Note: the PDK is modified. The flow below ran on ASAP7 with modified .lib files, in which the cells' delays, pin capacitances and power were randomly rescaled. The results are therefore not those of the original ASAP7. The other PDK files (.lef, .gds, wire RC) are unchanged.

`config.mk`:
```
export PLATFORM = asap7
export DESIGN_NAME = cmp_stream_flat
export DESIGN_NICKNAME = d
export VERILOG_FILES = /design/src/rtl/cmp_stream_if.sv /design/src/rtl/cmp_stream.sv /design/src/flat_wrapper.sv
export SDC_FILE = /design/constraint.sdc
export NUM_CORES = 1
export LEC_CHECK = 0
export ABC_AREA = 0
export BC_NLDM_LIB_FILES = /design/modified/asap7sc7p5t_AO_RVT_FF_nldm_211120.lib /design/modified/asap7sc7p5t_INVBUF_RVT_FF_nldm_220122.lib /design/modified/asap7sc7p5t_OA_RVT_FF_nldm_211120.lib /design/modified/asap7sc7p5t_SIMPLE_RVT_FF_nldm_211120.lib /design/modified/asap7sc7p5t_SEQ_RVT_FF_nldm_220123.lib
export BUFFER_PORTS_ARGS = -buffer_cell BUFx2_ASAP7_75t_R
export CAP_MARGIN = 20
export CORE_MARGIN = 1.2
export CORE_UTILIZATION = 35
export CORNER = BC
export DETAILED_ROUTE_END_ITERATION = 8
export GPL_ROUTABILITY_DRIVEN = 0
export PLACE_DENSITY_LB_ADDON = 0.12
export SKIP_LAST_GASP = 1
export SYNTH_ARGS = -nofsm -noshare
export SYNTH_HDL_FRONTEND = slang
export SYNTH_SLANG_ARGS = --single-unit
```
`constraint.sdc`:
```
# times in ps, capacitances in fF
create_clock -name clk -period 350 [get_ports clk]
set_clock_uncertainty 15 [all_clocks]
set_input_delay 17.5 -clock clk [delete_from_list [all_inputs] [get_ports clk]]
set_output_delay 17.5 -clock clk [all_outputs]
set_load 2 [all_outputs]
```
`src/rtl/cmp_stream_if.sv`:
```
// Operand/result bundle for the streaming comparator: operand pair and mode in,
// registered compare result and running statistics out.
interface cmp_stream_if #(
    parameter int WIDTH = 4,
    parameter int CNT_W = 8
);
    logic             in_valid;
    logic [WIDTH-1:0] a;
    logic [WIDTH-1:0] b;
    logic             sgn;
    logic             clr;
    logic             out_valid;
    logic             gt;
    logic             eq;
    logic             lt;
    logic [WIDTH-1:0] max_val;
    logic             max_ok;
    logic [CNT_W-1:0] gt_cnt;

    modport master (
        output in_valid, a, b, sgn, clr,
        input  out_valid, gt, eq, lt, max_val, max_ok, gt_cnt
    );

    modport slave (
        input  in_valid, a, b, sgn, clr,
        output out_valid, gt, eq, lt, max_val, max_ok, gt_cnt
    );
endinterface

```
`src/rtl/cmp_stream.sv`:
```
// One-pair-per-cycle signed/unsigned comparator with registered result,
// saturating greater-than counter and running maximum of operand A.
module cmp_stream #(
    parameter int WIDTH = 4,
    parameter int CNT_W = 8
) (
    input  logic         clk,
    input  logic         reset,
    cmp_stream_if.slave  bus
);
    logic             out_valid_reg;
    logic             gt_reg;
    logic             eq_reg;
    logic             lt_reg;
    logic [WIDTH-1:0] max_val_reg;
    logic             max_ok_reg;
    logic [CNT_W-1:0] gt_cnt_reg;

    logic [WIDTH-1:0] max_val_next;
    logic             max_ok_next;
    logic [CNT_W-1:0] gt_cnt_next;

    logic [WIDTH-1:0] a_key;
    logic [WIDTH-1:0] b_key;
    logic [WIDTH-1:0] max_key;
    logic             a_gt_b;
    logic             a_eq_b;
    logic             a_gt_max;

    // Flipping the sign bit in signed mode turns a two's-complement ordering
    // into an unsigned one, so a single magnitude comparator serves both modes.
    always_comb begin
        a_key    = {bus.a[WIDTH-1] ^ bus.sgn, bus.a[WIDTH-2:0]};
        b_key    = {bus.b[WIDTH-1] ^ bus.sgn, bus.b[WIDTH-2:0]};
        max_key  = {max_val_reg[WIDTH-1] ^ bus.sgn, max_val_reg[WIDTH-2:0]};
        a_gt_b   = a_key > b_key;
        a_eq_b   = bus.a == bus.b;
        a_gt_max = a_key > max_key;
    end

    // Clear wipes the old statistics first, so a pair arriving with clr
    // is treated as the first pair of a fresh run.
    always_comb begin
        gt_cnt_next  = bus.clr ? '0 : gt_cnt_reg;
        max_val_next = bus.clr ? '0 : max_val_reg;
        max_ok_next  = bus.clr ? 1'b0 : max_ok_reg;
        if (bus.in_valid) begin
            if (a_gt_b && (gt_cnt_next != {CNT_W{1'b1}})) begin
                gt_cnt_next = gt_cnt_next + CNT_W'(1);
            end
            if (!max_ok_next || a_gt_max) begin
                max_val_next = bus.a;
                max_ok_next  = 1'b1;
            end
        end
    end

    always_ff @(posedge clk or posedge reset) begin
        if (reset) begin
            out_valid_reg <= 1'b0;
            gt_reg        <= 1'b0;
            eq_reg        <= 1'b0;
            lt_reg        <= 1'b0;
            max_val_reg   <= '0;
            max_ok_reg    <= 1'b0;
            gt_cnt_reg    <= '0;
        end else begin
            out_valid_reg <= bus.in_valid;
            if (bus.in_valid) begin
                gt_reg <= a_gt_b;
                eq_reg <= a_eq_b;
                lt_reg <= !a_gt_b && !a_eq_b;
            end
            max_val_reg <= max_val_next;
            max_ok_reg  <= max_ok_next;
            gt_cnt_reg  <= gt_cnt_next;
        end
    end

    assign bus.out_valid = out_valid_reg;
    assign bus.gt        = gt_reg;
    assign bus.eq        = eq_reg;
    assign bus.lt        = lt_reg;
    assign bus.max_val   = max_val_reg;
    assign bus.max_ok    = max_ok_reg;
    assign bus.gt_cnt    = gt_cnt_reg;
endmodule

```
`src/flat_wrapper.sv`:
```
// flat-port wrapper written by rule: the top's interface ports become plain ports
module cmp_stream_flat 
#(
    parameter int WIDTH = 4,
    parameter int CNT_W = 8
)
  (clk, reset, bus_in_valid, bus_a, bus_b, bus_sgn, bus_clr, bus_out_valid, bus_gt, bus_eq, bus_lt, bus_max_val, bus_max_ok, bus_gt_cnt);
  cmp_stream_if #(.WIDTH(WIDTH), .CNT_W(CNT_W)) bus_i ();
  input  logic clk;
  input  logic reset;
  input wire logic [$bits(bus_i.in_valid)-1:0] bus_in_valid;
  input wire logic [$bits(bus_i.a)-1:0] bus_a;
  input wire logic [$bits(bus_i.b)-1:0] bus_b;
  input wire logic [$bits(bus_i.sgn)-1:0] bus_sgn;
  input wire logic [$bits(bus_i.clr)-1:0] bus_clr;
  output wire logic [$bits(bus_i.out_valid)-1:0] bus_out_valid;
  output wire logic [$bits(bus_i.gt)-1:0] bus_gt;
  output wire logic [$bits(bus_i.eq)-1:0] bus_eq;
  output wire logic [$bits(bus_i.lt)-1:0] bus_lt;
  output wire logic [$bits(bus_i.max_val)-1:0] bus_max_val;
  output wire logic [$bits(bus_i.max_ok)-1:0] bus_max_ok;
  output wire logic [$bits(bus_i.gt_cnt)-1:0] bus_gt_cnt;
  assign bus_i.in_valid = bus_in_valid;
  assign bus_i.a = bus_a;
  assign bus_i.b = bus_b;
  assign bus_i.sgn = bus_sgn;
  assign bus_i.clr = bus_clr;
  assign bus_out_valid = bus_i.out_valid;
  assign bus_gt = bus_i.gt;
  assign bus_eq = bus_i.eq;
  assign bus_lt = bus_i.lt;
  assign bus_max_val = bus_i.max_val;
  assign bus_max_ok = bus_i.max_ok;
  assign bus_gt_cnt = bus_i.gt_cnt;
  cmp_stream #(.WIDTH(WIDTH), .CNT_W(CNT_W)) u_core (.clk(clk), .reset(reset), .bus(bus_i));
endmodule
```
`asap7_excerpts/config.mk`:
```
# Excerpt of asap7/config.mk
# A value set with ?= is a default, which the design's own settings replace.
export DONT_USE_CELLS          = *x1p*_ASAP7* *xp*_ASAP7*
export DONT_USE_CELLS          += SDF* ICG*
export IO_PLACER_H             ?= M4
export IO_PLACER_V             ?= M5
export MIN_ROUTING_LAYER       ?= M2
export MIN_CLK_ROUTING_LAYER   ?= M4
export MAX_ROUTING_LAYER       ?= M7
```
`asap7_excerpts/tech.lef`:
```
# Excerpt of asap7/lef/asap7_tech_1x_201209.lef
LAYER M2
  TYPE ROUTING ;
  DIRECTION HORIZONTAL ;
  WIDTH 0.018 ;
  PITCH 0.045 0.036 ;
END M2
LAYER M3
  TYPE ROUTING ;
  DIRECTION VERTICAL ;
  PITCH 0.036 ;
  WIDTH 0.018 ;
END M3
LAYER M4
  TYPE ROUTING ;
  DIRECTION HORIZONTAL ;
  PITCH 0.048 ;
  WIDTH 0.024 ;
END M4
LAYER M5
  TYPE ROUTING ;
  DIRECTION VERTICAL ;
  PITCH 0.048 ;
  WIDTH 0.024 ;
END M5
LAYER M6
  TYPE ROUTING ;
  DIRECTION HORIZONTAL ;
  PITCH 0.064 ;
  WIDTH 0.032 ;
END M6
LAYER M7
  TYPE ROUTING ;
  DIRECTION VERTICAL ;
  PITCH 0.064 ;
  WIDTH 0.032 ;
  TYPE ROUTING ;
  DIRECTION VERTICAL ;
END M7
# Excerpt of asap7/lef/asap7sc7p5t_28_R_1x_220121a.lef
SITE asap7sc7p5t
  CLASS CORE ;
  SIZE 0.054 BY 0.270 ;
END asap7sc7p5t
```
`asap7_excerpts/setRC.tcl`:
```
# Excerpt of asap7/setRC.tcl
# Resistance in kohm and capacitance in fF, per um of wire. Final timing uses extracted values instead.
set_layer_rc -layer M2 -resistance 4.62311E-02 -capacitance 1.84542E-01
set_layer_rc -layer M3 -resistance 3.63251E-02 -capacitance 1.53955E-01
set_layer_rc -layer M4 -resistance 2.03083E-02 -capacitance 1.89434E-01
set_layer_rc -layer M5 -resistance 1.93005E-02 -capacitance 1.71593E-01
set_layer_rc -layer M6 -resistance 1.18619E-02 -capacitance 1.76146E-01
set_layer_rc -layer M7 -resistance 1.25311E-02 -capacitance 1.47030E-01
set_wire_rc -signal -resistance 3.23151E-02 -capacitance 1.73323E-01
set_wire_rc -clock -resistance 5.13971E-02 -capacitance 1.44549E-01
```
`asap7_excerpts/modified/cells.lib`:
```
/* modified .lib: these are not the original PDK's values */
/* Excerpt of the modified library that the flow read. Cells: for some kinds of gate, the type with
   the most instances after synthesis (run 1). Some cells of the worst setup path after synthesis
   (run 1) are included. Delay tables are given for some arcs of that path, cut to the rows and
   columns near its slews and loads. Of an arc's conditions, only those that set its delay on the
   path are kept. Further tables are examples, with their first few index points only. All files
   have the units and conditions of the first. Everything else is left out. */
/* /design/modified/asap7sc7p5t_AO_RVT_FF_nldm_211120.lib (modified) */
library (asap7sc7p5t_AO_RVT_FF_nldm_211120) {
  delay_model : table_lookup;
  capacitive_load_unit (1,ff);
  leakage_power_unit : "1pW";
  time_unit : "1ps";
  voltage_unit : "1V";
  nom_voltage : 0.77;
  lu_table_template (delay_template_7x7_x1) {
    variable_1 : input_net_transition;
    variable_2 : total_output_net_capacitance;
  }
  cell (AOI21x1_ASAP7_75t_R) {
    area : 0.11664;
    leakage_power () {
      value : 74.3292;
    }
    pin (Y) {
      direction : output;
      function : "(!A1 * !B) + (!A2 * !B)";
      max_capacitance : 23.04;
      timing () {
        related_pin : "A1";
        timing_sense : negative_unate;
        timing_type : combinational;
        cell_rise (delay_template_7x7_x1) {
          index_1 ("5, 10");
          index_2 ("0.36, 0.72, 1.44");
          values ( \
            "5.25196, 6.16385, 7.9013", \
            "6.07935, 7.09308, 8.86063" \
          );
        }
      }
    }
    pin (A1) {
      direction : input;
      capacitance : 1.52494;
      rise_capacitance : 1.50463;
      fall_capacitance : 1.52494;
    }
    pin (A2) {
      direction : input;
      capacitance : 1.34042;
      rise_capacitance : 1.33927;
      fall_capacitance : 1.34042;
    }
    pin (B) {
      direction : input;
      capacitance : 1.52719;
      rise_capacitance : 1.52719;
      fall_capacitance : 1.52413;
    }
  }
}
/* /design/modified/asap7sc7p5t_INVBUF_RVT_FF_nldm_220122.lib (modified) */
library (asap7sc7p5t_INVBUF_RVT_FF_nldm_211120) {
  lu_table_template (delay_template_7x7_x1) {
    variable_1 : input_net_transition;
    variable_2 : total_output_net_capacitance;
  }
  power_lut_template (power_template_7x7_x1) {
    variable_1 : input_transition_time;
    variable_2 : total_output_net_capacitance;
  }
  cell (BUFx6f_ASAP7_75t_R) {
    area : 0.1458;
    leakage_power () {
      value : 263.539;
    }
    pin (Y) {
      direction : output;
      function : "A";
      max_capacitance : 184.32;
      timing () {
        related_pin : "A";
        timing_sense : positive_unate;
        timing_type : combinational;
        cell_fall (delay_template_7x7_x1) {
          index_1 ("5, 10, 20");
          index_2 ("5.76, 11.52");
          values ( \
            "13.293, 16.0337", \
            "14.9841, 17.745", \
            "18.0847, 20.795" \
          );
        }
      }
    }
    pin (A) {
      direction : input;
      capacitance : 1.71978;
      rise_capacitance : 1.71978;
      fall_capacitance : 1.71521;
    }
  }
  cell (INVx1_ASAP7_75t_R) {
    area : 0.04374;
    leakage_power () {
      value : 29.0284;
    }
    pin (Y) {
      direction : output;
      function : "!A";
      max_capacitance : 46.08;
      timing () {
        related_pin : "A";
        timing_sense : negative_unate;
        timing_type : combinational;
        cell_rise (delay_template_7x7_x1) {
          index_1 ("5, 10");
          index_2 ("0.72, 1.44");
          values ( \
            "3.86104, 5.32916", \
            "4.9598, 6.57931" \
          );
        }
      }
      internal_power () {
        related_pin : "A";
        rise_power (power_template_7x7_x1) {
          index_1 ("5, 10");
          index_2 ("0.72, 1.44");
          values ( \
            "0.26071, 0.268508", \
            "0.251019, 0.255712" \
          );
        }
      }
    }
    pin (A) {
      direction : input;
      capacitance : 0.868319;
      rise_capacitance : 0.868271;
      fall_capacitance : 0.868319;
    }
  }
}
/* /design/modified/asap7sc7p5t_OA_RVT_FF_nldm_211120.lib (modified) */
library (asap7sc7p5t_OA_RVT_FF_nldm_211120) {
  lu_table_template (delay_template_7x7_x1) {
    variable_1 : input_net_transition;
    variable_2 : total_output_net_capacitance;
  }
  power_lut_template (power_template_7x7_x1) {
    variable_1 : input_transition_time;
    variable_2 : total_output_net_capacitance;
  }
  cell (OA21x2_ASAP7_75t_R) {
    area : 0.10206;
    leakage_power () {
      value : 145.623;
    }
    pin (Y) {
      direction : output;
      function : "(A1 * B) + (A2 * B)";
      max_capacitance : 92.16;
      internal_power () {
        related_pin : "B";
        when : "(!A1 * A2)";
        rise_power (power_template_7x7_x1) {
          index_1 ("5, 10, 20");
          index_2 ("1.44, 2.88, 5.76");
          values ( \
            "0.252054, 0.263718, 0.276717", \
            "0.245205, 0.256095, 0.269784", \
            "0.239684, 0.247477, 0.252277" \
          );
        }
      }
    }
    pin (A1) {
      direction : input;
      capacitance : 0.636908;
      rise_capacitance : 0.628424;
      fall_capacitance : 0.636908;
    }
    pin (A2) {
      direction : input;
      capacitance : 0.667945;
      rise_capacitance : 0.667945;
      fall_capacitance : 0.667874;
    }
    pin (B) {
      direction : input;
      capacitance : 0.655411;
      rise_capacitance : 0.655411;
      fall_capacitance : 0.64813;
    }
  }
  cell (OA31x2_ASAP7_75t_R) {
    area : 0.2187;
    pin (Y) {
      direction : output;
      function : "(A1 * B1) + (A2 * B1) + (A3 * B1)";
      max_capacitance : 92.16;
      timing () {
        related_pin : "B1";
        timing_sense : positive_unate;
        timing_type : combinational;
        when : "(A1 * A2 * !A3)";
        cell_fall (delay_template_7x7_x1) {
          index_1 ("5, 10");
          index_2 ("1.44, 2.88, 5.76");
          values ( \
            "16.1082, 18.3955, 22.0852", \
            "17.5796, 19.867, 23.5576" \
          );
        }
      }
    }
    pin (A1) {
      direction : input;
      capacitance : 1.00616;
      rise_capacitance : 0.987493;
      fall_capacitance : 1.00616;
    }
    pin (A2) {
      direction : input;
      capacitance : 1.0106;
      rise_capacitance : 0.994212;
      fall_capacitance : 1.0106;
    }
    pin (A3) {
      direction : input;
      capacitance : 1.19345;
      rise_capacitance : 1.19345;
      fall_capacitance : 1.19181;
    }
    pin (B1) {
      direction : input;
      capacitance : 0.572849;
      rise_capacitance : 0.572849;
      fall_capacitance : 0.565099;
    }
  }
}
/* /design/modified/asap7sc7p5t_SIMPLE_RVT_FF_nldm_211120.lib (modified) */
library (asap7sc7p5t_SIMPLE_RVT_FF_nldm_250407) {
  lu_table_template (delay_template_7x7) {
    variable_1 : input_net_transition;
    variable_2 : total_output_net_capacitance;
  }
  cell (AND3x1_ASAP7_75t_R) {
    area : 0.08748;
    cell_leakage_power : 120.582;
    leakage_power () {
      value : 120.582;
    }
    pin (Y) {
      direction : output;
      function : "(A * B * C)";
      max_capacitance : 46.08;
    }
    pin (A) {
      direction : input;
      capacitance : 0.725187;
      rise_capacitance : 0.724188;
      fall_capacitance : 0.725187;
    }
    pin (B) {
      direction : input;
      capacitance : 0.679816;
      rise_capacitance : 0.679816;
      fall_capacitance : 0.667416;
    }
    pin (C) {
      direction : input;
      capacitance : 0.716413;
      rise_capacitance : 0.716413;
      fall_capacitance : 0.703161;
    }
  }
  cell (AND3x2_ASAP7_75t_R) {
    area : 0.10206;
    pin (Y) {
      direction : output;
      function : "(A * B * C)";
      max_capacitance : 92.16;
      timing () {
        related_pin : "B";
        timing_sense : positive_unate;
        timing_type : combinational;
        cell_rise (delay_template_7x7) {
          index_1 ("5, 10, 20, 40");
          index_2 ("1.44, 2.88");
          values ( \
            "20.9004, 23.8882", \
            "21.8903, 24.8784", \
            "23.9314, 26.9189", \
            "27.3125, 30.3583" \
          );
        }
      }
    }
    pin (A) {
      direction : input;
      capacitance : 0.72608;
      rise_capacitance : 0.725124;
      fall_capacitance : 0.72608;
    }
    pin (B) {
      direction : input;
      capacitance : 0.679692;
      rise_capacitance : 0.679692;
      fall_capacitance : 0.667499;
    }
    pin (C) {
      direction : input;
      capacitance : 0.716525;
      rise_capacitance : 0.716525;
      fall_capacitance : 0.70338;
    }
  }
  cell (MAJx2_ASAP7_75t_R) {
    area : 0.13122;
    cell_leakage_power : 209.165;
    leakage_power () {
      value : 209.165;
    }
    pin (Y) {
      direction : output;
      function : "(A * B) + (A * C) + (B * C)";
      max_capacitance : 92.16;
      timing () {
        related_pin : "A";
        timing_sense : positive_unate;
        timing_type : combinational;
        cell_rise (delay_template_7x7) {
          index_1 ("5, 10");
          index_2 ("1.44, 2.88, 5.76");
          values ( \
            "16.4109, 18.9499, 23.2933", \
            "17.8372, 20.3722, 24.7051" \
          );
        }
      }
    }
    pin (A) {
      direction : input;
      capacitance : 0.805309;
      rise_capacitance : 0.805309;
      fall_capacitance : 0.804935;
    }
    pin (B) {
      direction : input;
      capacitance : 1.52585;
      rise_capacitance : 1.51237;
      fall_capacitance : 1.52585;
    }
    pin (C) {
      direction : input;
      capacitance : 1.31401;
      rise_capacitance : 1.3109;
      fall_capacitance : 1.31401;
    }
  }
  cell (NAND2x1_ASAP7_75t_R) {
    area : 0.08748;
    cell_leakage_power : 119.027;
    leakage_power () {
      value : 119.027;
    }
    pin (Y) {
      direction : output;
      function : "(!A) + (!B)";
      max_capacitance : 46.08;
      timing () {
        related_pin : "B";
        timing_sense : negative_unate;
        timing_type : combinational;
        cell_rise (delay_template_7x7) {
          index_1 ("10, 20");
          index_2 ("1.44, 2.88");
          values ( \
            "7.23896, 10.1398", \
            "9.3732, 12.6033" \
          );
        }
      }
    }
    pin (A) {
      direction : input;
      capacitance : 1.31636;
      rise_capacitance : 1.31636;
      fall_capacitance : 1.27528;
    }
    pin (B) {
      direction : input;
      capacitance : 1.31827;
      rise_capacitance : 1.31631;
      fall_capacitance : 1.31827;
    }
  }
  cell (NOR2x1_ASAP7_75t_R) {
    area : 0.08748;
    cell_leakage_power : 78.4427;
    leakage_power () {
      value : 78.4427;
    }
    pin (Y) {
      direction : output;
      function : "(!A * !B)";
      max_capacitance : 46.08;
      timing () {
        related_pin : "A";
        timing_sense : negative_unate;
        timing_type : combinational;
        cell_rise (delay_template_7x7) {
          index_1 ("5, 10");
          index_2 ("0.72, 1.44");
          values ( \
            "3.98137, 5.08985", \
            "4.69651, 5.84037" \
          );
        }
      }
    }
    pin (A) {
      direction : input;
      capacitance : 1.25286;
      rise_capacitance : 1.21066;
      fall_capacitance : 1.25286;
    }
    pin (B) {
      direction : input;
      capacitance : 1.26982;
      rise_capacitance : 1.26982;
      fall_capacitance : 1.26756;
    }
  }
  cell (OR4x1_ASAP7_75t_R) {
    area : 0.10206;
    cell_leakage_power : 80.5823;
    leakage_power () {
      value : 80.5823;
    }
    pin (Y) {
      direction : output;
      function : "(A) + (B) + (C) + (D)";
      max_capacitance : 46.08;
    }
    pin (A) {
      direction : input;
      capacitance : 0.893425;
      rise_capacitance : 0.893425;
      fall_capacitance : 0.891317;
    }
    pin (B) {
      direction : input;
      capacitance : 0.834557;
      rise_capacitance : 0.818916;
      fall_capacitance : 0.834557;
    }
    pin (C) {
      direction : input;
      capacitance : 0.832774;
      rise_capacitance : 0.815546;
      fall_capacitance : 0.832774;
    }
    pin (D) {
      direction : input;
      capacitance : 0.857402;
      rise_capacitance : 0.838671;
      fall_capacitance : 0.857402;
    }
  }
  cell (OR5x1_ASAP7_75t_R) {
    area : 0.11664;
    pin (Y) {
      direction : output;
      function : "(A) + (B) + (C) + (D) + (E)";
      max_capacitance : 46.08;
      timing () {
        related_pin : "E";
        timing_sense : positive_unate;
        timing_type : combinational;
        cell_fall (delay_template_7x7) {
          index_1 ("20, 40, 80");
          index_2 ("1.44, 2.88");
          values ( \
            "31.7925, 36.226", \
            "33.85, 38.2881", \
            "36.5244, 41.0957" \
          );
        }
      }
    }
    pin (A) {
      direction : input;
      capacitance : 0.771582;
      rise_capacitance : 0.771582;
      fall_capacitance : 0.768993;
    }
    pin (B) {
      direction : input;
      capacitance : 0.71057;
      rise_capacitance : 0.695074;
      fall_capacitance : 0.71057;
    }
    pin (C) {
      direction : input;
      capacitance : 0.707845;
      rise_capacitance : 0.691597;
      fall_capacitance : 0.707845;
    }
    pin (D) {
      direction : input;
      capacitance : 0.708397;
      rise_capacitance : 0.690887;
      fall_capacitance : 0.708397;
    }
    pin (E) {
      direction : input;
      capacitance : 0.763843;
      rise_capacitance : 0.745217;
      fall_capacitance : 0.763843;
    }
  }
  cell (TIEHIx1_ASAP7_75t_R) {
    area : 0.04374;
    cell_leakage_power : 0.830252;
    leakage_power () {
      value : 0.830252;
    }
    pin (H) {
      direction : output;
      function : "1";
    }
  }
  cell (XOR2x2_ASAP7_75t_R) {
    area : 0.16038;
    cell_leakage_power : 201.882;
    leakage_power () {
      value : 201.882;
    }
    pin (Y) {
      direction : output;
      function : "(A * !B) + (!A * B)";
      max_capacitance : 92.16;
      timing () {
        related_pin : "A";
        timing_sense : non_unate;
        timing_type : combinational;
        cell_rise (delay_template_7x7) {
          index_1 ("5, 10");
          index_2 ("1.44, 2.88");
          values ( \
            "14.0825, 15.6586", \
            "14.9771, 16.5557" \
          );
        }
      }
    }
    pin (A) {
      direction : input;
      capacitance : 1.28462;
      rise_capacitance : 1.18515;
      fall_capacitance : 1.28462;
    }
    pin (B) {
      direction : input;
      capacitance : 1.39544;
      rise_capacitance : 1.39544;
      fall_capacitance : 1.38701;
    }
  }
}
/* /design/modified/asap7sc7p5t_SEQ_RVT_FF_nldm_220123.lib (modified) */
library (asap7sc7p5t_SEQ_RVT_FF_nldm_220123) {
  lu_table_template (delay_template_7x7) {
    variable_1 : input_net_transition;
    variable_2 : total_output_net_capacitance;
  }
  power_lut_template (passive_power_template_7x1) {
    variable_1 : input_transition_time;
  }
  cell (DFFASRHQNx1_ASAP7_75t_R) {
    area : 0.37908;
    leakage_power () {
      value : 184.951;
    }
    pin (QN) {
      direction : output;
      function : "IQN";
      max_capacitance : 46.08;
      timing () {
        related_pin : "CLK";
        timing_sense : non_unate;
        timing_type : rising_edge;
        cell_fall (delay_template_7x7) {
          index_1 ("5, 10");
          index_2 ("1.44, 2.88, 5.76");
          values ( \
            "27.4997, 31.7945, 38.3451", \
            "28.545, 32.8403, 39.3889" \
          );
        }
      }
    }
    pin (CLK) {
      direction : input;
      capacitance : 0.573593;
      rise_capacitance : 0.573593;
      fall_capacitance : 0.573372;
      internal_power () {
        when : "(!D * !RESETN * !SETN * !QN)";
        rise_power (passive_power_template_7x1) {
          index_1 ("5, 10, 20");
          values ( \
            "0.538545, 0.530753, 0.523205" \
          );
        }
      }
    }
    pin (D) {
      direction : input;
      capacitance : 0.710709;
      rise_capacitance : 0.710709;
      fall_capacitance : 0.707383;
    }
    pin (RESETN) {
      direction : input;
      capacitance : 0.915316;
      rise_capacitance : 0.915316;
      fall_capacitance : 0.912345;
    }
    pin (SETN) {
      direction : input;
      capacitance : 1.32748;
      rise_capacitance : 1.32481;
      fall_capacitance : 1.32748;
    }
    ff (IQN,IQNN) {
      clear : "!SETN";
      clocked_on : "CLK";
      next_state : "!D";
      preset : "!RESETN";
    }
  }
}
```
(results with the modified .lib)
# After elaboration in Yosys (flattened, before gate mapping)
# Index checks and enable logic that the tools add are counted.
# word_totals
reg_bits	17
latchBits	0
mem_bits_rw	0
mem_bits_ro	0
in_bits	13
word_cells	30
memories	0
# op_classes
n_addsub	1
mul	0
div_mod_pow	0
n_lt_le_gt_ge	2
n_eq_ne	2
shift	0
n_mux	9
bitwise	3
reduce_logical	6
# ops
cell	count
2-to-1 mux 8 bit	3
2-to-1 mux 4 bit	3
adder 8 x 1 -> 8 bit (second input constant)	1
greater-than comparator 4 bit	2
inequality test 8 bit (second input constant)	1
equality test 4 bit	1
logical NOT 1 bit	3
2-to-1 mux 1 bit	3
bitwise XOR 1 bit	3
logical AND 1 bit	2
logical OR 1 bit	1

# Logic depth before layout (Yosys ltp)
# Gate-level depths: netlist (run 1).
# depth
word_depth	5
ltp_mapped	7

# Worst setup path after synthesis (run 1)
# Ideal clock, no wire load.
# synth_timing
path_kind	register -> register
from	register u_core.gt_cnt_reg[0] (netlist: u_core.bus.gt_cnt[0])
to	register u_core.gt_cnt_reg[1] (netlist: u_core.bus.gt_cnt[1])
setup_ps	10.1
arrival_ps	152.7
path_slack_ps	172.2
stages_incl_launch_ff	7
path_buffers	1
period_less_slack_ps	177.8
path_cell_list	DFFASRHQNx1 OR5x1 OA211x2 OA31x2 BUFx6f NAND2x1 AND3x2
# synth_via
elab_chain_cells	5
# synth_lines
element	line_no	source
start: declaration	cmp_stream.sv:17	logic [CNT_W-1:0] gt_cnt_reg;
start signal: assignment	cmp_stream.sv:76	gt_cnt_reg <= gt_cnt_next;
2-to-1 mux 8 bit *	cmp_stream.sv:44	gt_cnt_next = bus.clr ? '0 : gt_cnt_reg;
parallel branches: the longest is 2 deep, another holds adder 8 x 1 -> 8 bit	--	
2-to-1 mux 8 bit *	cmp_stream.sv:48	if (a_gt_b && (gt_cnt_next != {CNT_W{1'b1}})) begin
2-to-1 mux 8 bit *	cmp_stream.sv:47	if (bus.in_valid) begin
via u_core.gt_cnt_next[1]	cmp_stream.sv:21	logic [CNT_W-1:0] gt_cnt_next;
# Mark *: on every way through the listed nets, which the timed path passes.
# A chain may end at the register's enable or synchronous reset.

# Final worst setup path (run 1)
# layout_timing
from	register u_core.max_val_reg[0] (netlist: u_core.bus.max_val[0])
to	register u_core.max_val_reg[2] (netlist: u_core.bus.max_val[2])
# layout_via
elab_chain_cells	4
# layout_lines
element	line_no	source
start: declaration	cmp_stream.sv:15	logic [WIDTH-1:0] max_val_reg;
start signal: assignment	cmp_stream.sv:74	max_val_reg <= max_val_next;
greater-than comparator 4 bit	cmp_stream.sv:38	a_gt_max = a_key > max_key;
logical OR 1 bit	cmp_stream.sv:51	if (!max_ok_next || a_gt_max) begin
2-to-1 mux 4 bit	cmp_stream.sv:51	
2-to-1 mux 4 bit	cmp_stream.sv:47	
via u_core.max_val_next[2]	cmp_stream.sv:19	logic [WIDTH-1:0] max_val_next;
# The timed path passes the listed nets, and every way through them passes these cells.

# The excerpt's cells in the synthesized netlist (run 1)
# synth_cells_by_type
lib_cell	count	total_area_um2
INVx1	29	1.268
DFFASRHQNx1	17	6.444
OA21x2	8	0.816
AND3x1	5	0.437
XOR2x2	4	0.642
AOI21x1	4	0.467
NAND2x1	4	0.350
NOR2x1	4	0.350
OR4x1	3	0.306
OA31x2	2	0.437
BUFx6f	2	0.292
MAJx2	1	0.131
OR5x1	1	0.117
AND3x2	1	0.102
TIEHIx1	1	0.044
types not in the excerpt (15)	31	3.616
total	117	15.819

# Worst setup path after synthesis (run 1), arc by arc
# Ideal clock, no wire load.
# synth_launch
path_kind	register -> register
launch_clk_at_ps	0.0
# synth_arcs
lib_cell	arc	edge_in_out	input_transition_ps	fanout	load_fF	cell_delay_ps	out_arrival_ps
DFFASRHQNx1	CLK -> QN	rise -> fall	0.0	5	4.56	34.6	34.6
OR5x1	E -> Y	fall -> fall	23.6	3	2.72	36.1	70.7
OA211x2	A2 -> Y	fall -> fall	18.8	1	0.57	20.9	91.6
OA31x2	B1 -> Y	fall -> fall	7.7	1	1.72	17.3	108.9
BUFx6f	A -> Y	fall -> fall	8.8	9	8.69	16.0	124.9
NAND2x1	B -> Y	fall -> rise	10.8	2	1.44	7.4	132.3
AND3x2	B -> Y	rise -> rise	10.4	1	0.71	20.5	152.7
# synth_path_end
arrival_ps	152.7
required_ps	324.9
path_slack_ps	172.2

(results with the modified .lib)
==> impl_metrics.env, run 1 <==
export IMPL_cp_end_kind="flop"
export IMPL_powerDensity_nw_per_um2=11500
export IMPL_syn_area_um2=15.8
export IMPL_core_area_um2=43.0
export IMPL_grt_pass1_vias=1199
export IMPL_clockBufferDepth=2
export IMPL_synth_distinct_cells=30
export IMPL_start_kind="flop"
export IMPL_synthToLayoutAreaGrowth_pct=33.6
export IMPL_cellLeakagePower_nw=11.7
export IMPL_seq_area_um2=6.44
export IMPL_finalCriticalPeriod_ps=184
export IMPL_ys_seq_elements=17
export IMPL_num_vias=1247
export IMPL_tns_ps=0
export IMPL_finalHoldViolations=0
export IMPL_grt_pass1_wl_um=535
export IMPL_slew_headroom_pct=72.0
export IMPL_cp_max_fo=8
export IMPL_num_antenna_cells=0
export IMPL_critical_path_class="flop to flop"
export IMPL_n_fill_cell=250
export IMPL_hold_path_class="input port to asynchronous set/reset pin"
export IMPL_drt_total_wl_um=313
export IMPL_largest_register_ff_count=8
export IMPL_worstPathRequired_ps=361
export IMPL_drtIter0Drc=6
export IMPL_dr_wl_m3_um=151
export IMPL_yosysMostFrequentCell="INVx1"
export IMPL_cts_sinks=17
export IMPL_fp_dieArea_um2=83.2
export IMPL_cts_buffers=3
export IMPL_vdd_drop_max_uv=2010
export IMPL_cts_reportedPaths_clkPinSlew_ps=27
export IMPL_arrival_ps=195
export IMPL_report_final_slew_viol_count=0
export IMPL_cts_tree="built"
export IMPL_grt_overflow=0
export IMPL_drive_gt1_share_pct=42.7
export IMPL_max_stage_delay_ps=36
export IMPL_vias_per_cell=5.52
export IMPL_grt_max_degree=18
export IMPL_outcome="finished clean"
export IMPL_timing_final_crit_share_pct=52.7
export IMPL_postSynthAreaPerCell_um2=0.135
export IMPL_synthCells=117
export IMPL_cap_violations=0
export IMPL_clk_latency_ps=36
export IMPL_setup_viol=0
export IMPL_ant_nets=0
export IMPL_grt_total_usage_pct=4.93
export IMPL_path_cells="OA211x2 > AO21x1 > MAJx2 > AOI22x1 > OA21x2 > BUFx2"
export IMPL_rsz0062_at_grt="false"
export IMPL_synth_common_cells="29 x INVx1, 17 x DFFASRHQNx1, 8 x OA21x2, 5 x AND3x1"
export IMPL_ys_warn_count=1
export IMPL_route_detailed_drc=0
export IMPL_wl_m2_um=120
export IMPL_synth_top_area_cell="DFFASRHQNx1"
export IMPL_yosys_top_cells_area="DFFASRHQNx1 41%, INVx1 8.0%, OA21x2 5.2%"
export IMPL_cts_setup_buffers=0
export IMPL_tightest_slew_ps=89.7
export IMPL_row_count=24
export IMPL_die_h_um=9.12
export IMPL_top_layer_used="M5"
export IMPL_firstDrtPassIters=2
export IMPL_port_buffer_count=29
export IMPL_final_util_pct=49.1
export IMPL_max_freq_ghz=5.43
export IMPL_multiInputGateArea_um2=7.77
export IMPL_yosysTopAreaCellShare_pct=40.7
export IMPL_ys_seq_area_share_pct=40.7
export IMPL_synthArstFlopShare_pct=100
export IMPL_die_w_um=9.12
export IMPL_post_dp_hpwl_um=249
export IMPL_wl_per_cell_um=1.38
export IMPL_initial_core_util_pct=36.8
export IMPL_h_tree_depth=1
export IMPL_slowest_stage="DFFASRHQNx1"
export IMPL_ios=30
export IMPL_wl_m4_um=23
export IMPL_synthFlopType="DFFASRHQNx1"
export IMPL_nets=192
export IMPL_clock_root_buffer="BUFx2"
==> power breakdown <==
part / total (mW) / switching [mW] / leakage, nW / internal, mW
logic: 0.0799 / 0.0359 / 9.57 / 0.0441
registers: 0.108 / 0.00901 / 1.82 / 0.0989
clock network: 0.0555 / 0.0277 / 0.264 / 0.0278
==> area by class of cell <==
class,count,area share [%]
tie cells,17,3.52
well taps,48,6.63
repair buffers,43,14.8
inverters,29,6.00
multi-input cells,68,36.8
flip-flops and latches,17,30.5
clock buffers,4,1.73
==> metrics by stage <==
stage          hold WS (ps)  instance area, um2  setup WS (ps)  std cells  power [mW]
2_1_floorplan         -4.28                16.5            172        133       0.164
3_3_place_gp           13.4                19.7            150        208       0.183
3_5_place_dp           13.6                19.7            149        208       0.183
4_1_cts               0.582                21.1            166        225       0.245
5_1_grt                3.08                21.1            161        226       0.252
6_report               3.35                21.1            166        226       0.243
==> repair_timing <==
item | CTS | global route
gates resized for setup | 0 | 0
endpoints found under the hold margin | 27 | 1
hold buffers | 13 | 1
==> path summary, 6_finish.rpt <==
kind	from	endpoint	slack [ps]	depth (start not counted)
min reg2reg	u_core.bus.eq$_DFFE_PP0P_	u_core.bus.eq$_DFFE_PP0P_	14	1
max reg2reg	u_core.bus.max_val[0]$_DFF_PP0_	u_core.bus.max_val[2]$_DFF_PP0_	166	6
max	u_core.bus.max_val[0]$_DFF_PP0_	u_core.bus.max_val[2]$_DFF_PP0_	166	6
max in group asynchronous	reset	u_core.bus.eq$_DFFE_PP0P_	300	3
min	reset	u_core.bus.max_val[0]$_DFF_PP0_	3	3
min in group clk	bus_clr	u_core.bus.gt_cnt[6]$_DFF_PP0_	4	3
==> placed cells by master (no fill, tap or decap), drive strengths merged <==
cell type / synthesis / final
OR2: 2 / 2
AO22: 1 / 1
AND4: 2 / 2
OR5: 1 / 1
AOI211: 2 / 2
AOI21: 4 / 4
OA21: 8 / 8
OR3: 3 / 3
OR4: 3 / 3
XOR2: 4 / 4
OA31: 2 / 2
NOR2: 4 / 4
INV: 29 / 29
MAJ: 1 / 1
NAND3: 1 / 1
BUF: 2 / 47
DFFASRHQN: 17 / 17
AOI22: 1 / 1
AND3: 6 / 6
AO21: 5 / 5
NAND2: 4 / 4
OAI21: 4 / 4
TIEHI: 1 / 17
XNOR2: 2 / 2
AND2: 3 / 3
OA211: 4 / 4
OAI22: 1 / 1
==> worst max-delay path, delay by kind of cell, from the launching register on <==
| family | cells | cell delay, ps |
|---|---|---|
| AOI/OAI and AO/OA | 4 | 89 |
| adders and majority gates | 1 | 21 |
| buffers and inverters | 1 | 13 |
| DFF | 1 | 36 |
==> per-layer routing <==
layer	track usage, %	vias to the layer above
M6	0	0
M1	-	490
M7	0	-
M2	10.0	673
M4	2.09	21
M5	2.42	0
M3	9.57	63
==> kinds of logic (layout without fill, tap and decap cells) <==
group | after synthesis | in the layout | synth area share (%)
XOR/XNOR | 6 | 6 | 6.08
flip-flops | 17 | 17 | 40.7
other | 1 | 17 | 0.276
adder cells (fa/ha/maj) | 1 | 1 | 0.829
AO/OA/AOI/OAI | 32 | 32 | 24.5
buffers and inverters | 31 | 76 | 9.86
AND/OR/NAND/NOR | 29 | 29 | 17.7
Power figures use the tool's default switching activity.
==> run 2: changes to the inputs <==
==> constraint.sdc (replaced) <==
# times in ps, capacitances in fF
create_clock -name clk -period 170 [get_ports clk]
set_clock_uncertainty 15 [all_clocks]
set_input_delay 8.5 -clock clk [delete_from_list [all_inputs] [get_ports clk]]
set_output_delay 8.5 -clock clk [all_outputs]
set_load 2 [all_outputs]
(results with the modified .lib)
==> run 2 against run 1 <==
Against the previous run: the flow now finishes with violations (negative setup slack); worst hold slack lost 0.15 ps; clock power increased by 73%; via count increased by 2.6%; fmax grew 8.0%; core utilization up 4.2 points; final area up 8.6%; critical path depth stayed put; setup slack got worse by 170 ps; critical path type unchanged; critical endpoint is now u_core.bus.gt_cnt[0]$_DFF_PP0_; largest power group unchanged.
==> impl_metrics.env, run 2 (same netlist as run 1, synthesis figures left out) <==
export IMPL_dpl_cell_area_um2=21.4
export IMPL_cp_max_fo=5
export IMPL_cellLeakagePower_nw=13.8
export IMPL_clkPwrFrac_pct=19.2
export IMPL_nets=210
export IMPL_pre_cts_ws_ps=-8.98
export IMPL_grt_pass1_wl_um=575
export IMPL_die_h_um=9.12
export IMPL_wl_per_cell_um=1.38
export IMPL_start_kind="flop"
export IMPL_n_fill_cell=240
export IMPL_core_area_um2=43.0
export IMPL_critical_path_class="flop to flop"
export IMPL_cts_sinks=17
export IMPL_setup_viol=3
export IMPL_cts_tree="built"
export IMPL_switching_share_pct=30.4
export IMPL_initial_core_util_pct=36.8
export IMPL_max_freq_ghz=5.86
export IMPL_slew_headroom_pct=71.4
export IMPL_whs_ps=3.19
export IMPL_ios=30
export IMPL_p_switching_uw=152
export IMPL_ant_nets=0
export IMPL_final_common_cell="BUFx2"
export IMPL_drive_gt1_share_pct=48.5
export IMPL_num_antenna_cells=0
export IMPL_cts_reportedPaths_clkPinSlew_ps=25
export IMPL_cts_buffers=3
export IMPL_rsz0062_at_grt="true"
export IMPL_h_tree_depth=1
export IMPL_wl_m4_um=23
export IMPL_drt_total_wl_um=336
export IMPL_port_buffer_count=29
export IMPL_vdd_drop_max_uv=4490
export IMPL_firstDrtPassIters=2
export IMPL_fp_dieArea_um2=83.2
export IMPL_hold_path_class="input port to flop"
export IMPL_route_detailed_drc=0
export IMPL_intPower_uw=349
export IMPL_vias_per_cell=5.25
export IMPL_grt_overflow=0
export IMPL_wl_m2_um=128
export IMPL_arrival_ps=184
export IMPL_clk_latency_ps=35
export IMPL_synthToLayoutAreaGrowth_pct=45.0
export IMPL_num_vias=1280
export IMPL_power_frac_comb_pct=37.7
export IMPL_report_final_slew_viol_count=0
export IMPL_clock_root_buffer="BUFx2"
export IMPL_final_cell_mix="47 x BUFx2, 29 x INVx1, 17 x BUFx3, 17 x DFFASRHQNx1, 17 x TIEHIx1"
export IMPL_grt_total_usage_pct=5.19
export IMPL_fin_ws_ps=-0.717
export IMPL_timing_final_crit_share_pct=100
export IMPL_worstPathRequired_ps=183
export IMPL_finalCriticalPeriod_ps=171
export IMPL_outcome="complete, but fails checks"
export IMPL_tightest_slew_ps=91.5
export IMPL_drtIter0Drc=9
export IMPL_cts_resized=0
export IMPL_dr_wl_m3_um=170
export IMPL_finalHoldViolations=0
export IMPL_tns_ps=-1.68
export IMPL_grt_pass1_vias=1309
export IMPL_power_uw=502
export IMPL_powerDensity_nw_per_um2=21900
export IMPL_cap_violations=0
export IMPL_die_w_um=9.12
export IMPL_violations="negative setup slack"
export IMPL_grt_max_degree=18
export IMPL_post_dp_hpwl_um=262
export IMPL_seqPwrFrac_pct=43.1
export IMPL_largest_register_ff_count=8
export IMPL_row_count=24
export IMPL_cp_end_kind="flop"
export IMPL_fin_area_um2=22.9
export IMPL_clockBufferDepth=2
export IMPL_cts_setup_buffers=0
## run 2: repair_timing
item | 4_1_cts | 5_1_grt
setup endpoints to repair | 6 | 6
cloned | 1 | 0
hold buffers | 14 | 0
pin swaps | 4 | 5
hold endpoints to repair | 27 | 0
## run 2: through the flow
step | std cells | utilization [%]
after global placement | 225 | 49.7
after floorplan | 133 | -
after global routing | 244 | 53.3
after CTS | 244 | 53.3
final | 244 | 53.3
after detailed placement | 225 | 49.7
## run 2: path summary, 6_finish.rpt
check	start	end	slack, ps	depth (start not counted)
hold / removal	bus_a[1]	u_core.bus.max_val[1]$_DFF_PP0_	3	4
setup reg to reg	u_core.bus.gt_cnt[5]$_DFF_PP0_	u_core.bus.gt_cnt[0]$_DFF_PP0_	-0.7	6
setup / recovery	u_core.bus.gt_cnt[5]$_DFF_PP0_	u_core.bus.gt_cnt[0]$_DFF_PP0_	-0.7	6
min in group asynchronous	reset	u_core.bus.max_val[0]$_DFF_PP0_	6	4
max in group asynchronous	reset	u_core.bus.eq$_DFFE_PP0P_	115	4
hold reg to reg	u_core.bus.lt$_DFFE_PP0P_	u_core.bus.lt$_DFFE_PP0P_	14	1
## run 2: power by group through the flow
stage	Sequential, mW	Clock [mW]	Combinational (mW)
after floorplan	0.226	0	0.113
after global placement	0.222	0	0.178
after detailed placement	0.222	0	0.178
after CTS	0.216	0.0967	0.190
after global routing	0.217	0.101	0.198
final	0.216	0.0962	0.189
## run 2: cell type report
class	instances	area [um2]	share of cell area (%)
Multi-Input combinational cell	69	8.16	35.6
Sequential cell	17	6.44	28.1
Timing Repair Buffer	60	4.62	20.2
Tap cell	48	1.40	6.10
Inverter	29	1.27	5.53
Tie cell	17	0.744	3.24
Clock buffer	4	0.292	1.27
## run 2: layer usage
layer,track usage [%],vias up,share of wire [%]
M6,0,0,0
M5,2.03,0,4.2
M3,11.0,57,51
M7,0,-,0
M4,1.90,22,6.8
M1,-,529,-
M2,10.2,672,38
## run 2: worst max-delay path, cell delays in order (launching register included)
cell,delay (ps)
DFFASRHQNx1,34
OR2x6,18
OR4x1,21
OA211x2,20
OA31x2,25
BUFx3,17
XNOR2x2,12
